==> src/rtl/alu_seq.sv <==
// Registered ALU with valid/ready handshakes: single-cycle arithmetic/logic/shift ops
// and an iterative shift-add multiply. Only one operation is in flight at a time.
module alu_seq #(
  parameter int WIDTH = 8,
  parameter int SHW   = $clog2(WIDTH)
) (
  input  logic             clk,
  input  logic             rst,
  input  logic             in_valid,
  output logic             in_ready,
  input  logic [2:0]       mode,
  input  logic [WIDTH-1:0] reg1,
  input  logic [WIDTH-1:0] reg2,
  output logic             out_valid,
  input  logic             out_ready,
  output logic [WIDTH-1:0] out,
  output logic             flag_z,
  output logic             flag_c,
  output logic             flag_n,
  output logic             flag_v
);

  localparam logic [2:0] OpAdd = 3'd0;
  localparam logic [2:0] OpSub = 3'd1;
  localparam logic [2:0] OpAnd = 3'd2;
  localparam logic [2:0] OpOr  = 3'd3;
  localparam logic [2:0] OpNot = 3'd4;
  localparam logic [2:0] OpXor = 3'd5;
  localparam logic [2:0] OpShl = 3'd6;
  localparam logic [2:0] OpMul = 3'd7;

  localparam logic [SHW-1:0] CntLast = SHW'(WIDTH - 1);

  typedef enum logic {IDLE = 1'b0, MUL = 1'b1} state_t;

  // Z and N are derived from val when the result is registered
  typedef struct packed {
    logic [WIDTH-1:0] val;
    logic             c;
    logic             v;
  } result_t;

  state_t  state, stateNext;
  logic    accept, retire, mulLast, resultLand;
  result_t aluRes, mulRes, landRes;

  logic [WIDTH:0] sum, diff;
  logic [2*WIDTH-1:0] mulAcc, mulCand, mulAccNext;
  logic [WIDTH-1:0]   mulPlier;
  logic [SHW-1:0]     mulCnt;

  // ---------------------------------------------------------------------------
  // Single-cycle datapath
  // ---------------------------------------------------------------------------
  assign sum  = {1'b0, reg1} + {1'b0, reg2};
  assign diff = {1'b0, reg1} - {1'b0, reg2};

  // Log-stage barrel shift on W+1 bits; bit W of the last stage is the final
  // bit pushed out of the result, i.e. A[W-s], and stays 0 for s=0.
  logic [SHW:0][WIDTH:0] shStage;
  assign shStage[0] = {1'b0, reg1};
  for (genvar k = 0; k < SHW; k++) begin : gShift
    assign shStage[k+1] = reg2[k] ? (shStage[k] << (2**k)) : shStage[k];
  end

  always_comb begin
    aluRes = '0;
    case (mode)
      OpAdd: begin
        aluRes.val = sum[WIDTH-1:0];
        aluRes.c   = sum[WIDTH];
        aluRes.v   = (reg1[WIDTH-1] == reg2[WIDTH-1]) && (sum[WIDTH-1] != reg1[WIDTH-1]);
      end
      OpSub: begin
        aluRes.val = diff[WIDTH-1:0];
        aluRes.c   = diff[WIDTH];
        aluRes.v   = (reg1[WIDTH-1] != reg2[WIDTH-1]) && (diff[WIDTH-1] != reg1[WIDTH-1]);
      end
      OpAnd:   aluRes.val = reg1 & reg2;
      OpOr:    aluRes.val = reg1 | reg2;
      OpNot:   aluRes.val = ~reg1;
      OpXor:   aluRes.val = reg1 ^ reg2;
      OpShl: begin
        aluRes.val = shStage[SHW][WIDTH-1:0];
        aluRes.c   = shStage[SHW][WIDTH];
      end
      default: aluRes = '0;
    endcase
  end

  // ---------------------------------------------------------------------------
  // Iterative multiply: one multiplier bit per cycle, WIDTH cycles
  // ---------------------------------------------------------------------------
  assign mulAccNext = mulAcc + (mulPlier[0] ? mulCand : '0);
  assign mulLast    = (state == MUL) && (mulCnt == CntLast);

  always_comb begin
    mulRes     = '0;
    mulRes.val = mulAccNext[WIDTH-1:0];
    mulRes.c   = |mulAccNext[2*WIDTH-1:WIDTH];
  end

  always_ff @(posedge clk) begin
    if (rst) begin
      mulAcc   <= '0;
      mulCand  <= '0;
      mulPlier <= '0;
      mulCnt   <= '0;
    end else if (accept) begin
      mulAcc   <= '0;
      mulCand  <= {{WIDTH{1'b0}}, reg1};
      mulPlier <= reg2;
      mulCnt   <= '0;
    end else if (state == MUL) begin
      mulAcc   <= mulAccNext;
      mulCand  <= mulCand << 1;
      mulPlier <= mulPlier >> 1;
      mulCnt   <= mulCnt + 1'b1;
    end
  end

  // ---------------------------------------------------------------------------
  // Control FSM
  // ---------------------------------------------------------------------------
  always_ff @(posedge clk) begin
    if (rst) state <= IDLE;
    else     state <= stateNext;
  end

  always_comb begin
    stateNext = state;
    case (state)
      IDLE:    if (accept && mode == OpMul) stateNext = MUL;
      MUL:     if (mulLast) stateNext = IDLE;
      default: stateNext = IDLE;
    endcase
  end

  always_comb begin
    in_ready = !rst && (state == IDLE) && (!out_valid || out_ready);
  end

  assign accept     = in_valid && in_ready;
  assign retire     = out_valid && out_ready;
  assign resultLand = (accept && mode != OpMul) || mulLast;
  assign landRes    = mulLast ? mulRes : aluRes;

  // ---------------------------------------------------------------------------
  // Result register: held until retired, a new result may land on the retire edge
  // ---------------------------------------------------------------------------
  always_ff @(posedge clk) begin
    if (rst) begin
      out       <= '0;
      flag_z    <= 1'b0;
      flag_c    <= 1'b0;
      flag_n    <= 1'b0;
      flag_v    <= 1'b0;
      out_valid <= 1'b0;
    end else if (resultLand) begin
      out       <= landRes.val;
      flag_z    <= (landRes.val == '0);
      flag_c    <= landRes.c;
      flag_n    <= landRes.val[WIDTH-1];
      flag_v    <= landRes.v;
      out_valid <= 1'b1;
    end else if (retire) begin
      out_valid <= 1'b0;
    end
  end

endmodule

==> config.mk <==
export PLATFORM = asap7
export DESIGN_NAME = alu_seq
export DESIGN_NICKNAME = d
export VERILOG_FILES = /design/src/rtl/alu_seq.sv
export SDC_FILE = /design/constraint.sdc
export NUM_CORES = 1
export LEC_CHECK = 0
export ABC_AREA = 1
export BUFFER_PORTS_ARGS = -buffer_cell BUFx2_ASAP7_75t_R
export CAP_MARGIN = 10
export CORE_ASPECT_RATIO = 0.7
export CORE_MARGIN = 1.2
export CORE_UTILIZATION = 43
export CORNER = TC
export CTS_BUF_LIST = BUFx16f_ASAP7_75t_R
export DETAILED_ROUTE_END_ITERATION = 6
export MAX_ROUTING_LAYER = M5
export PLACE_DENSITY = 0.6
export SYNTH_ARGS = -nofsm -noshare
export SYNTH_HDL_FRONTEND = slang
export SYNTH_SLANG_ARGS = --single-unit
export TNS_END_PERCENT = 1
==> constraint.sdc <==
# times in ps, capacitances in fF
create_clock -name clk -period 307 [get_ports clk]
set_input_delay 15.35 -clock clk [delete_from_list [all_inputs] [get_ports clk]]
set_output_delay 15.35 -clock clk [all_outputs]
set_load 0.5 [all_outputs]
==> results of run 1 <==
==> what timing repair did <==
item / CTS / global route
endpoints found under the setup margin: 19 / 22
resized for setup: 7 / 5
pin swaps: 9 / 3
hold buffers: 1 / 0
hold endpoints to repair: 1 / 0
cloned: 2 / 0
setup buffers: 6 / 0
==> metrics by stage <==
stage                     instances  utilization, %
after floorplan                 761               -
after global placement          985            52.1
after detailed placement        985            52.1
after CTS                      1002            54.0
after global routing           1002            54.1
final                          1002            54.1
==> cells in the final DEF, fill, tap and decap left out, types with 3 or more instances in the layout <==
cell	Yosys	layout
AND2x2	38	38
INVx2	6	7
AO221x1	7	7
AOI21x1	48	48
NOR3x1	5	5
AO21x1	25	25
OA211x2	8	8
BUFx16f	0	6
OA21x2	57	57
OR3x1	6	6
NAND3x1	6	6
NAND2x1	79	73
INVx1	125	124
BUFx2	24	37
OAI21x1	58	58
AND3x1	17	17
BUFx6f	3	8
AO32x1	11	11
FAx1	3	3
NAND2x2	10	16
NOR2x2	12	14
DFFHQNx1	56	55
NOR2x1	101	99
OR2x2	4	4
BUFx3	0	130
XOR2x2	34	34
AOI22x1	6	6
==> where the power goes <==
| group | total [W] | leakage [nW] | internal, W | switching (W) |
|---|---|---|---|---|
| Clock | 0.000231 | 3.37 | 0.000140 | 0.0000913 |
| Sequential | 0.000231 | 12.4 | 0.000227 | 0.00000396 |
| Combinational | 0.000174 | 90.0 | 0.0000787 | 0.0000955 |
==> metal layers <==
metal / track usage [%] / share of wire, %
M4: 3.89 / 15
M2: 27.0 / 45
M7: - / 0
M5: 1.16 / 1.0
M6: - / 0
M3: 15.7 / 40
==> critical path, stage by stage, from the launching register on <==
cell      delay, ps
DFFHQNx2         67
BUFx3            26
BUFx6f           22
NOR2x2           16
NAND2x2          15
NAND2x2          20
NOR2x2           17
NAND2x2          20
INVx2            13
NAND2x1          14
OAI21x1          12
XOR2x2           38
NOR2x1           12
NAND2x1          14
OAI21x1          12
AOI21x1          13
==> cells by family after synthesis <==
logic type / synth area share, %
AO/OA/AOI/OAI: 30.7
XOR/XNOR: 7.14
adder cells (fa/ha/maj): 0.893
buffers and inverters: 9.92
flip-flops: 19.6
AND/OR/NAND/NOR: 31.7
==> path summary, 6_finish.rpt <==
check	start	endpoint	slack, ps
hold / removal	rst	flag_z	4
setup / recovery	mulPlier[0]	flag_c	-42
setup reg to reg	mulPlier[0]	flag_c	-42
hold reg to reg	flag_v	flag_v	67
==> cell type report <==
class | count | area, um^2 | area share (%)
clock buffers | 6 | 1.92 | 1.89
well taps | 84 | 2.45 | 2.41
inverters | 131 | 5.83 | 5.73
clock inverters | 2 | 0.437 | 0.430
repair buffers | 177 | 15.6 | 15.3
flip-flops and latches | 56 | 16.3 | 16.1
multi-input cells | 546 | 59.2 | 58.2
==> state kept, by name (all words and copies together) (netlist names) <==
register / flops
mulAcc: 16
mulCand: 16
mulPlier: 8
out: 8
mulCnt: 3
flag_c: 1
flag_v: 1
flag_z: 1
out_valid: 1
state: 1
==> flow_metrics.py, run 1 <==
metrics = {
    "sta": {
        "hold_ws_ps": 4.19,
        "fin_crit_ps": 349,
        "hold_viol": 0,
        "relSlewSlack_pct": 56.0,
        "fin_ws_ps": -41.6,
        "fmax_ghz": 2.87,
        "tns_ps": -427,
        "rsz0062_at_grt": "true",
        "finClkSkew_ps": 3.56,
        "finalSetupViolCount": 19,
        "layout_worst_path_cycle_share_pct": 114,
        "tightest_slew_ps": 141,
        "drv_slew": 0,
    },
    "final_layout": {
        "design_area_um2": 102,
        "fillCellCount": 1004,
        "area_growth_pct": 22.2,
        "antenna_cells": 0,
        "finalNetCount": 943,
        "drive_gt1_share_pct": 40.2,
    },
    "synthesis": {
        "ys_ff_latch": 56,
        "synth_area_leader_cell": "DFFHQNx1",
        "yosys_warnings": 1,
        "netlist.area_leader.share_pct": 19.6,
        "synth.top_cells.by_count": "INVx1, NOR2x1, NAND2x1",
        "synth.most_common_cell": "INVx1",
        "ys_seq_area_share_pct": 19.6,
        "synth_cells": 761,
        "syn_nets": 787,
        "synth_area_um2": 83.3,
        "async_flop_share_pct": 0,
        "yosys.cell_types.count": 34,
        "post_synth.cell_area_avg_um2": 0.109,
        "synth_ff_type": "DFFHQNx1",
        "synth_area_leaders": "DFFHQNx1, NOR2x1, NAND2x1",
    },
    "floorplan": {
        "dieArea_um2": 267,
        "die_y_um": 14.0,
        "start_util_pct": 44.3,
        "rows": 42,
        "die_x_um": 19.0,
        "core_area_um2": 188,
        "io_pins": 37,
    },
    "pwr": {
        "irDropWorstVdd_v": 0.00369,
        "power_density_nw_per_um2": 6250,
        "power_w": 0.000636,
        "p_leak_nw": 106,
    },
    "min_path": {
        "holdPathStages": 3,
        "min_path_type": "input pin to flop",
    },
    "grt": {
        "grt_max_degree": 38,
        "grt_pass1_vias": 6232,
        "grt_usage_pct": 12.7,
        "grt_first_pass_wirelength_mm": 3.30,
        "grt-ovfl-total": 0,
    },
    "placement": {
        "dpl.hpwl_mm": 1.76,
        "place_area_um2": 98.0,
        "gp_congestion": 0.692,
        "io_buffers": 36,
        "post-place-ws_ps": -53.8,
    },
    "worst_setup_path": {
        "cp.arrival_ps": 379,
        "worstPathRequired_ps": 337,
        "cp-end-kind": "flop",
        "cp-start-kind": "flop",
        "crit_fanout": 8,
        "ff2ff_path_depth": 15,
        "setup.worst_path.class": "flop to flop",
    },
    "detailed_routing": {
        "vias_per_cell": 7.01,
        "drt_iter0_drc": 118,
        "m3_length_um": 844,
        "drtPass1Iterations": 4,
        "wl_m2_um": 949,
        "routed_wl_mm": 2.13,
        "routed-via-count": 7029,
        "drcViolationCount": 0,
        "m4_length_um": 312,
        "antenna_left": 0,
        "post_drt_wl_per_cell_um": 2.12,
    },
    "clock_network": {
        "max-clock-path-buffers": 2,
        "root_buffer": "BUFx16f",
        "clock_sink_count": 56,
        "cts_tree": "built",
        "cts.htree.levels": 2,
        "clock_latency_ps": 44,
        "cts-buffers-inserted": 5,
        "clk_pin_slew_ps": 14,
    },
    "status": {
        "violations": "setup timing",
        "status": "complete, but fails checks",
    },
    "flow_run": {
        "cap_viol_max_count": 0,
    },
}
Power figures use the tool's default switching activity.
==> inputs of run 2 (changes only) <==
Settings changed: SETUP_SLACK_MARGIN set to 30.0.
==> flow_metrics.py, run 2 (synthesized netlist as in run 1, its figures left out) <==
metrics = {
    "worst_setup_path": {
        "slowest_delay_ps": 68,
        "path_buf_inv": 3,
        "cp.arrival_ps": 379,
        "path_delay_family": "simple AND/OR/NAND/NOR gates",
        "cp-end-kind": "flop",
        "worst_path_max_delay_cell": "DFFHQNx2",
        "worstPathRequired_ps": 337,
        "crit_fanout": 5,
        "setup.worst_path.class": "flop to flop",
        "worstPathCellList": "BUFx6f -> BUFx12f -> NOR2x2 -> BUFx3 -> NOR2x1 -> AOI21x1 -> NOR2x1 -> AOI21x1 -> AND2x2 -> OAI21x1 -> NAND2x1 -> NOR2x1 -> NAND2x1 -> OAI21x1 -> AOI21x1",
        "ff2ff_path_depth": 15,
        "cp-start-kind": "flop",
        "reg2reg_to": "flag_c",
        "timing.rr.start": "mulPlier[0]",
        "rrSetupSlack_ps": -43,
    },
    "final_layout": {
        "multiInputGateArea_um2": 59.3,
        "utilization_pct": 54.2,
        "finalNetCount": 943,
        "final_cell_mix": "BUFx3, INVx1, NOR2x1",
        "stdcell_count": 1002,
        "layout_commonest_cell": "BUFx3",
        "area_growth_pct": 22.3,
        "design_area_um2": 102,
        "fillCellCount": 1005,
        "drive_gt1_share_pct": 40.7,
        "regArea_um2": 16.3,
        "layout_top_registers": "mulAcc: 16 flops, mulCand: 16 flops",
        "antenna_cells": 0,
    },
    "detailed_routing": {
        "wl_m2_um": 947,
        "drt_iter0_drc": 135,
        "drtPass1Iterations": 3,
        "routed-via-count": 6992,
        "m4_length_um": 312,
        "routed_wl_mm": 2.13,
        "m3_length_um": 843,
        "vias_per_cell": 6.98,
        "drcViolationCount": 0,
        "post_drt_wl_per_cell_um": 2.12,
        "antenna_left": 0,
    },
    "clock_network": {
        "clk_pin_slew_ps": 14,
        "cts-buffers-inserted": 5,
        "clock_latency_ps": 44,
        "cts_tree": "built",
        "root_buffer": "BUFx16f",
        "clock_sink_count": 56,
        "max-clock-path-buffers": 2,
        "cts.htree.levels": 2,
    },
    "grt": {
        "grt_pass1_vias": 6244,
        "grt_max_degree": 38,
        "grt-ovfl-total": 0,
        "grt_usage_pct": 12.7,
        "grt_first_pass_wirelength_mm": 3.30,
    },
    "sta": {
        "hold_viol": 0,
        "finClkSkew_ps": 3.54,
        "tns_ps": -438,
        "rsz0062_at_grt": "true",
        "tightest_slew_ps": 105,
        "fmax_ghz": 2.86,
        "finalSetupViolCount": 19,
        "drv_slew": 0,
        "layout_worst_path_cycle_share_pct": 114,
        "relSlewSlack_pct": 67.1,
        "fin_ws_ps": -42.6,
        "fin_crit_ps": 350,
    },
    "pwr": {
        "p_leak_nw": 106,
        "power_density_nw_per_um2": 6250,
        "irDropWorstVdd_v": 0.00369,
    },
    "min_path": {
        "min_path_type": "input pin to flop",
        "holdPathStages": 3,
        "min_from": "rst",
        "min_to": "flag_z",
    },
    "placement": {
        "io_buffers": 36,
        "numPlacedInstances": 985,
        "post-place-ws_ps": -53.8,
        "dpl.hpwl_mm": 1.76,
        "place_area_um2": 98.0,
        "gp_congestion": 0.692,
    },
    "floorplan": {
        "io_pins": 37,
        "dieArea_um2": 267,
        "rows": 42,
        "core_area_um2": 188,
        "start_util_pct": 44.3,
        "die_x_um": 19.0,
        "die_y_um": 14.0,
    },
    "flow_run": {
        "cap_viol_max_count": 0,
    },
    "status": {
        "violations": "setup timing",
        "status": "complete, but fails checks",
    },
}
run 2: changes by cell type in the layout (fill, tap and decap cells not counted):
cell    delta
AND3x1     -1
INVx2      +3
NOR2x1     -1
AND3x2     +1
NOR2x2     +1
BUFx4f     +1
INVx1      -3
BUFx3      -1
run 2: metal layers:
metal,part of all wire (%),track usage (%),vias up
M1,-,-,2748
M2,45,26.9,3743
M3,40,15.8,461
M4,15,3.89,40
M5,1.1,1.16,0
M6,0,-,0
M7,0,-,-
run 2: what timing repair did:
action | 4_1_cts | 5_1_grt
hold endpoints to repair | 1 | 0
setup buffers | 6 | 0
setup endpoints to repair | 38 | 34
gates resized for setup | 14 | 5
pin swaps | 10 | 7
gates cloned | 2 | 0
hold buffers | 1 | 0
run 2: worst max-delay path by stage:
stage | start | end | cells after the start
floorplan | mulPlier[0] | flag_c | 13
global placement | mulPlier[0] | flag_c | 14
detailed placement | mulPlier[0] | flag_c | 12
CTS | mulPlier[0] | flag_c | 12
global route | mulPlier[0] | flag_c | 15
finish | mulPlier[0] | flag_c | 15
run 2: power breakdown:
group / internal, W / leakage (nW) / switching (W) / total, W
Sequential: 0.000227 / 12.4 / 0.00000397 / 0.000231
Clock: 0.000140 / 3.37 / 0.0000914 / 0.000231
Combinational: 0.0000792 / 90.2 / 0.0000958 / 0.000175
run 2: area by class of cell:
| class | instances | share of cell area [%] |
|---|---|---|
| Tap cell | 84 | 2.40 |
| Clock inverter | 2 | 0.429 |
| Inverter | 131 | 5.77 |
| Clock buffer | 6 | 1.89 |
| Multi-Input combinational cell | 546 | 58.1 |
| Sequential cell | 56 | 16.0 |
| Timing Repair Buffer | 177 | 15.3 |
run 2: worst register-to-register path: cells and delay by family (launching register included):
family,cells,stage delay [ps]
flops,1,68
simple gates,7,117
compound gates,5,83
buf+inv,3,69
run 2: metrics by stage:
step	power, W	hold WS (ps)
2_1_floorplan	0.000359	10.1
3_3_place_gp	0.000406	35.5
3_5_place_dp	0.000408	35.1
4_1_cts	0.000638	2.91
5_1_grt	0.000654	5.94
6_report	0.000637	4.43
